### src/rtl/m_seq_popcnt8.sv
// rtl/m_seq_popcnt8.sv - 8-bit combinational population count
module m_seq_popcnt8 (
    input  logic [7:0] data,
    output logic [3:0] cnt
);

    always_comb begin
        cnt = '0;
        for (int i = 0; i < 8; i++) begin
            cnt = cnt + {3'b000, data[i]};
        end
    end

endmodule

### config.mk
export PLATFORM = asap7
export DESIGN_NAME = m_seq_popcnt8
export DESIGN_NICKNAME = d
export VERILOG_FILES = /design/src/rtl/m_seq_popcnt8.sv
export SDC_FILE = /design/constraint.sdc
export NUM_CORES = 1
export LEC_CHECK = 0
export BUFFER_PORTS_ARGS = -buffer_cell BUFx3_ASAP7_75t_R
export CORE_AREA = 1 1 5.1 5.3
export CORNER = BC
export DETAILED_ROUTE_END_ITERATION = 10
export DIE_AREA = 0 0 6.1 6.3
export PLACE_DENSITY_LB_ADDON = 0.25
export RECOVER_POWER = 50
export SLEW_MARGIN = 20
export SYNTH_ARGS = -nofsm -noshare
export SYNTH_HDL_FRONTEND = slang
export SYNTH_SLANG_ARGS = --single-unit
### constraint.sdc
# times in ps, capacitances in fF
create_clock -name vclk -period 260
set_input_delay 26 -clock vclk [all_inputs]
set_output_delay 26 -clock vclk [all_outputs]
set_load 0.5 [all_outputs]
==> qor.yml, run 1 <==
setup_path:
  cp_cell_sequence: "BUFx12f > INVx8 > FAx1 > INVx1 > FAx1 > INVx1 > FAx1 > FAx1 > INVx1 > AND4x2 > NOR2x2 > BUFx3"
  worstPathRequired_ps: 234
  critPathSlowestCell: "FAx1"
  crit_arrival_ps: 279
  start_kind: "input pin"
  max_stage_delay_ps: 45
  cp-end-kind: "primary output"
  path_max_fanout: 2
  crit_top_cell: "FAx1"
  worstSetupPathType: "input pin to primary output"
timing:
  worstMarginPinSlew_ps: 48.25
  timing.hold.ws_ps: 89.60
  setup_ws_ps: -44.89
  slew_headroom: 0.8492
  final.setup.tns_ps: -115.7
  period_needed_ps: 304.9
  finalCritPeriodShare: 1.173
  fmax_ghz: 3.280
  setup_violations: 3
  drv_slew: 0
  hold_viol: 0
  rsz0062_at_grt: "yes"
synthesis:
  synthCells: 21
  yosys-top-cells-count: "INVx1 (11), FAx1 (4)"
  ys_seq_area_frac: 0
  yosys.area.top_type_share: 0.3810
  syn_nets: 33
  mappedNetlistArea_um2: 2.143
  synth_top_cell_by_area: "FAx1"
  synth_warnings: 1
  yosys.cell_types.count: 8
  avgSynthCellArea_um2: 0.1020
  synth_most_common_cell: "INVx1"
  synth.area.top_cells: "FAx1 (38%), INVx1 (22%), XNOR2x2 (7.5%), XOR2x2 (7.5%), AND2x4 (6.8%)"
finish:
  n_fill_cell: 94
  area_delta_synth_final_pct: 136.1
  fin_util: 0.3084
  antenna_cells: 0
  finalNetCount: 52
  seq_area_um2: 0
  drive_gt1_frac: 0.6579
  clkbuf_count: 0
  nFlopsAndLatches: 0
grt:
  grt_pass1_vias: 221
  grt-ovfl-total: 0
  grt_use_total: 0.01538
  grt_pass1_wl_um: 81
  grt_max_degree: 4
power_and_ir_drop:
  powerDensity_mw_per_mm2: 12890
  leakagePower_uw: 0.003267
  ir_drop_mv: 1.976
routing:
  drcViolationCount: 0
  wl_per_cell_um: 0.6324
  vias: 202
  ant_nets: 0
  wl_m4_um: 4
  drtIter0Drc: 4
  viasPerCell: 2.971
  dr.pass1.iters: 2
  wirelength_um: 43
  wl_m2_um: 14
  m3_length_um: 19
place:
  dpl.hpwl_um: 44.10
  routabilityCongestion: 0.4573
  io_buffers: 12
run_status:
  failed_checks: "setup timing"
  status: "complete, but fails checks"
floorplan:
  row_count: 15
  initial_core_util: 0.1307
  die_h_um: 6.300
  die_area_um2: 38.43
  ioPinCount: 12
  die_w_um: 6.100
  coreArea_um2: 16.40
min_path:
  min_path_cells: 3
  worstHoldPathType: "input pin to primary output"
cts:
  cts_hold_buf: 0
run:
  drv_cap: 0
==> logic make-up (layout without fill, tap and decap cells) <==
family                   Yosys count  in the layout  synth area share
adder cells (fa/ha/maj)            4              4            0.3810
XOR/XNOR                           2              2            0.1497
AO/OA/AOI/OAI                      1              1           0.05442
AND/OR/NAND/NOR                    3              3            0.1905
buffers and inverters             11             28            0.2245
==> worst paths after layout <==
kind	startpoint	to	slack [ps]
max	data[0]	cnt[2]	-45
min	data[2]	cnt[0]	90
==> placed cells by master (no fill, tap or decap) <==
cell type / count
BUFx3: 14
INVx1: 8
FAx1: 4
BUFx12f: 2
INVx3: 1
INVx4: 1
INVx8: 1
AND2x4: 1
XNOR2x2: 1
XOR2x2: 1
AND4x2: 1
AOI21x1: 1
NOR2x2: 1
BUFx4f: 1
==> timing repair <==
item,in CTS,in global routing
setup buffers,2,1
endpoints found under the setup margin,4,4
pin swaps,6,2
resized for setup,7,0
==> layout make-up <==
class | instances | area, µm² | share of cell area
inverter | 11 | 0.6561 | 0.1297
timing repair buffer | 17 | 1.866 | 0.3689
multi-input combinational | 10 | 1.662 | 0.3285
tap | 30 | 0.8748 | 0.1729
==> power by group <==
part           internal [µW]  leakage, µW  total [µW]  switching (µW)
logic                   42.0      0.00327        65.2            23.2
clock network              0            0           0               0
registers                  0            0           0               0
total                   42.0      0.00327        65.2            23.2
==> routing by layer <==
layer | vias to the layer above | part of all wire | global-route usage
M2 | 101 | 0.33 | 0.03272
M4 | 8 | 0.093 | 0.006881
M3 | 12 | 0.44 | 0.02929
M6 | 0 | 0 | 0
M5 | 0 | 0.12 | 0.006529
M1 | 81 | - | -
M7 | - | 0 | 0
==> stage by stage <==
step	instance area, µm²	total power (µW)	worst slack, ps	cells
3_5_place_dp	4.505	62.94	-56.90	66
4_1_cts	4.972	65.54	-47.42	67
5_1_grt	5.059	68.30	-62.46	68
6_report	5.059	65.22	-44.89	68
3_3_place_gp	4.505	63.01	-56.86	66
2_1_floorplan	2.318	34.37	-22.36	21
==> critical path: cells and delay by family <==
kind                       cells  cell delay [ps]
and+or+nand+nor                2               38
buffers and inverters          6               66
adders and majority gates      4              147
Note: power is estimated with default switching activity, not from simulation.
==> run 2, diff against run 1 <==
Settings changed: CELL_PAD_IN_SITES_DETAIL_PLACEMENT set to 0, CELL_PAD_IN_SITES_GLOBAL_PLACEMENT set to 2.
==> run 2 against run 1 <==
Compared with the run above: the flow still finishes with violations (setup timing); non-clock buffer count fell by 1; worst setup slack worse by 0.49 ps; via count down 2.5%; cell count down 1.5%; sequential share of layout area is the same; die area unchanged; count of clock-buffer cells in the layout is the same; wire length rose by 7.0%; global-route usage barely moved; fmax decreased by 0.16%; core utilization fell by 0.27 points; power hardly changed; critical endpoint unchanged; largest cell class unchanged; highest routed layer unchanged.
==> qor.yml, run 2 (synthesized netlist as in run 1, its figures left out) <==
run_status:
  status: "complete, but fails checks"
  failed_checks: "setup timing"
grt:
  grt-ovfl-total: 0  # unchanged
  grt_use_total: 0.01519  # -0.0001923
  grt_pass1_wl_um: 77  # -4.9%
  grt_pass1_vias: 213  # -3.6%
  grt_max_degree: 4  # unchanged
finish:
  finalNetCount: 51  # -1.9%
  area_delta_synth_final_pct: 134.0
  fin_cells: 67  # -1.5%
  antenna_cells: 0  # unchanged
  final_common_cell: "BUFx3"
  seq_area_um2: 0  # unchanged
  final_cell_mix: "BUFx3 (13), INVx1 (8), FAx1 (4)"
  nFlopsAndLatches: 0  # unchanged
  drive_gt1_frac: 0.6486  # -0.009246
  n_fill_cell: 93  # -1.1%
  clkbuf_count: 0  # unchanged
setup_path:
  cp-end-kind: "primary output"
  worstSetupPathType: "input pin to primary output"
  path_max_fanout: 2  # unchanged
  start_kind: "input pin"
  crit_arrival_ps: 279  # about the same
  worstPathRequired_ps: 234  # about the same
  critPathLaunch: "data[1]"
routing:
  ant_nets: 0  # unchanged
  wirelength_um: 46  # +7.0%
  drtIter0Drc: 4  # unchanged
  drcViolationCount: 0  # unchanged
  wl_per_cell_um: 0.6866  # +8.6%
  dr.pass1.iters: 2  # unchanged
  vias: 197  # -2.5%
  viasPerCell: 2.940  # -1.0%
run:
  drv_cap: 0  # unchanged
min_path:
  worstHoldPathType: "input pin to primary output"
  min_path_cells: 3  # unchanged
  min_to: "cnt[0]"
  worstHoldStart: "data[2]"
timing:
  hold_viol: 0  # unchanged
  worstMarginPinSlew_ps: 49.45  # +1.198 ps
  setup_violations: 4  # +1
  fmax_ghz: 3.275  # -0.16%
  setup_ws_ps: -45.39  # -0.4936 ps
  period_needed_ps: 305.4  # +0.4936 ps
  slew_headroom: 0.8455  # -0.003744
  timing.hold.ws_ps: 89.48  # -0.1245 ps
  finalCritPeriodShare: 1.175  # +0.001898
  rsz0062_at_grt: "yes"
  drv_slew: 0  # unchanged
floorplan:
  row_count: 15  # unchanged
  die_h_um: 6.300  # unchanged
  die_area_um2: 38.43  # unchanged
  die_w_um: 6.100  # unchanged
  coreArea_um2: 16.40  # unchanged
  initial_core_util: 0.1307  # unchanged
  ioPinCount: 12  # unchanged
power_and_ir_drop:
  ir_drop_mv: 1.398  # -29%
  powerDensity_mw_per_mm2: 13010  # +0.89%
  leakagePower_uw: 0.003261  # -0.18%
place:
  dpl.hpwl_um: 45.40  # +2.9%
  io_buffers: 12  # unchanged
  dp_cells: 66  # unchanged
  routabilityCongestion: 0.4601  # +0.61%
cts:
  cts_hold_buf: 0  # unchanged
==> run 2: cell types whose count changed in the layout (fill, tap and decap cells not counted), sizes merged <==
cell  before  now
BUF       17   16
==> run 2: how the worst max path moves through the flow <==
stage,endpoint,slack [ps],cells after the start
final,cnt[2],-45,12
after global routing,cnt[2],-59,12
after CTS,cnt[2],-49,12
after detailed placement,cnt[2],-57,12
after global placement,cnt[2],-56,12
after floorplan,cnt[2],-22,10
==> run 2: through the flow <==
stage | setup TNS (ps) | power (µW) | area (µm²) | util | worst slack [ps]
global route | -173.1 | 67.67 | 5.016 | 0.3058 | -58.55
finish | -125.5 | 65.23 | 5.016 | 0.3058 | -45.39
CTS | -137.4 | 65.19 | 4.913 | 0.2996 | -48.64
detailed placement | -176.3 | 62.94 | 4.505 | 0.2747 | -57.40
floorplan | -37.93 | 34.37 | 2.318 | - | -22.36
global placement | -173.2 | 62.97 | 4.505 | 0.2747 | -55.97
==> run 2: per-layer routing <==
metal	GRT usage	routed length, µm	up-vias
M4	0.002294	3	7
M6	0	0	0
M1	-	-	79
M2	0.03170	16	99
M3	0.02685	17	12
M5	0.01415	8	0
M7	0	0	-
==> run 2: critical path, cell delays in order <==
cell and delay, ps:
BUFx12f 10, INVx5 4, FAx1 42, INVx1 12
FAx1 37, INVx1 12, FAx1 24, FAx1 46
INVx1 15, AND4x2 31, NOR2x2 7, BUFx3 13
==> run 2: final cells by class <==
| class | instances | area [µm²] | area share |
|---|---|---|---|
| inverter | 11 | 0.6707 | 0.1337 |
| multi-input combinational | 10 | 1.662 | 0.3314 |
| tap | 30 | 0.8748 | 0.1744 |
| timing repair buffer | 16 | 1.808 | 0.3605 |
==> run 2: repair_timing <==
item,in CTS,in global routing
gates resized for setup,8,1
endpoints found under the setup margin,4,4
setup buffers,1,1
pin swaps,6,0
==> run 2: report_power, final <==
part | total (µW) | internal, µW | switching, µW | leakage, µW
sequential | 0 | 0 | 0 | 0
combinational | 65.2 | 41.8 | 23.4 | 0.00326
clock | 0 | 0 | 0 | 0
==> run 3, diff against run 2 <==
Settings changed: SKIP_LAST_GASP set to 1.
==> run 3 against run 2 <==
Compared with the run above: the run still ends with setup timing unresolved; sequential cell count did not move; die area unchanged; critical path depth did not move; power down 0.32%; global-route usage unchanged; via count did not move; combinational power is essentially flat; non-clock buffer count is the same; critical path type unchanged; largest cell class unchanged.
==> qor.yml, run 3 (synthesized netlist as in run 1, its figures left out) <==
place:
  placed_cell_area_um2: 4.505  # unchanged
  dpl.hpwl_um: 45.40  # unchanged
  routabilityCongestion: 0.4601  # unchanged
  io_buffers: 12  # unchanged
timing:
  setup_ws_ps: -45.39  # unchanged
  period_needed_ps: 305.4  # unchanged
  setup_violations: 4  # unchanged
  finalCritPeriodShare: 1.175  # unchanged
  hold_viol: 0  # unchanged
  drv_slew: 0  # unchanged
  slew_headroom: 0.8455  # unchanged
  rsz0062_at_grt: "yes"
  fmax_ghz: 3.275  # unchanged
  final.setup.tns_ps: -125.5  # unchanged
  worstMarginPinSlew_ps: 49.45  # unchanged
finish:
  final_common_cell: "BUFx3"
  antenna_cells: 0  # unchanged
  final_cell_mix: "BUFx3 (13), INVx1 (8), FAx1 (4)"
  final_area_um2: 4.986  # -0.58%
  n_fill_cell: 93  # unchanged
  clkbuf_count: 0  # unchanged
  seq_area_um2: 0  # unchanged
  area_delta_synth_final_pct: 132.7
  nFlopsAndLatches: 0  # unchanged
  drive_gt1_frac: 0.6486  # unchanged
  finalNetCount: 51  # unchanged
  multi_input_area_um2: 1.662  # unchanged
floorplan:
  die_area_um2: 38.43  # unchanged
  ioPinCount: 12  # unchanged
  die_h_um: 6.300  # unchanged
  row_count: 15  # unchanged
  initial_core_util: 0.1307  # unchanged
  coreArea_um2: 16.40  # unchanged
  die_w_um: 6.100  # unchanged
cts:
  cts_hold_buf: 0  # unchanged
setup_path:
  worstPathRequired_ps: 234  # about the same
  cp-end-kind: "primary output"
  start_kind: "input pin"
  path_max_fanout: 2  # unchanged
  crit_top_cell: "FAx1"
  crit_arrival_ps: 279  # about the same
  max_stage_delay_ps: 46  # about the same
  cp_cell_sequence: "BUFx12f > INVx5 > FAx1 > INVx1 > FAx1 > INVx1 > FAx1 > FAx1 > INVx1 > AND4x2 > NOR2x2 > BUFx3"
  critPathSlowestCell: "FAx1"
  worstSetupPathType: "input pin to primary output"
power_and_ir_drop:
  p_seq_frac: 0  # unchanged
  clockPowerShare: 0  # unchanged
  power.switching_uw: 23.45  # about the same
  leakagePower_uw: 0.003218  # -1.3%
  ir_drop_mv: 1.396  # about the same
  powerDensity_mw_per_mm2: 13040  # +0.26%
  p_int_uw: 41.57  # -0.50%
  swShare: 0.3606  # +0.001144
  combPwrFrac: 1.000  # about the same
routing:
  ant_nets: 0  # unchanged
  wirelength_um: 46  # unchanged
  vias: 197  # unchanged
  viasPerCell: 2.940  # unchanged
  drtIter0Drc: 4  # unchanged
  drcViolationCount: 0  # unchanged
  wl_per_cell_um: 0.6866  # unchanged
  dr.pass1.iters: 2  # unchanged
grt:
  grt_max_degree: 4  # unchanged
  grt_pass1_wl_um: 77  # unchanged
  grt_pass1_vias: 213  # unchanged
  grt-ovfl-total: 0  # unchanged
  grt_use_total: 0.01519  # unchanged
run_status:
  failed_checks: "setup timing"
  status: "complete, but fails checks"
run:
  drv_cap: 0  # unchanged
min_path:
  worstHoldPathType: "input pin to primary output"
-- run 3: cell types whose count changed in the layout (fill, tap and decap cells not counted) --
| cell | delta |
|---|---|
| BUFx6f | -1 |
| BUFx4f | +1 |
-- run 3: final cells by class --
cell class	count	area share
Tap cell	30	0.1754
Inverter	11	0.1345
Timing Repair Buffer	16	0.3567
Multi-Input combinational cell	10	0.3333
-- run 3: final timing paths --
check / startpoint / to / slack [ps] / depth (start not counted)
max: data[1] / cnt[2] / -45 / 12
min: data[2] / cnt[0] / 89 / 3
-- run 3: power by group through the flow --
stage               logic (µW)  registers [µW]  clock network, µW
floorplan                 34.4               0                  0
global placement          63.0               0                  0
detailed placement        62.9               0                  0
CTS                       65.0               0                  0
global route              67.5               0                  0
finish                    65.0               0                  0
-- run 3: through the flow --
stage            util  worst slack, ps  std cells  total power, µW  hold WS [ps]
4_1_cts        0.2978           -48.64         66            64.98         89.49
5_1_grt        0.3040           -58.55         67            67.47         89.98
2_1_floorplan       -           -22.36         21            34.37         66.38
3_3_place_gp   0.2747           -55.97         66            62.97         89.46
6_report       0.3040           -45.39         67            65.02         89.48
3_5_place_dp   0.2747           -57.40         66            62.94         89.44
-- run 3: layer usage --
metal,track usage,routed length [µm],vias to the layer above
M1,-,-,79
M2,0.03170,16,99
M3,0.02685,17,12
M4,0.002294,3,7
M5,0.01415,8,0
M6,0,0,0
M7,0,0,-
-- run 3: timing repair --
action	4_1_cts	5_1_grt
resized for setup	7	1
pin swaps	6	0
endpoints found under the setup margin	4	4
setup buffers	1	1
-- run 3: critical path: cells and delay by family --
| family | cells | cell delay (ps) |
|---|---|---|
| buffers and inverters | 6 | 65 |
| adders and majority gates | 4 | 148 |
| and+or+nand+nor | 2 | 39 |
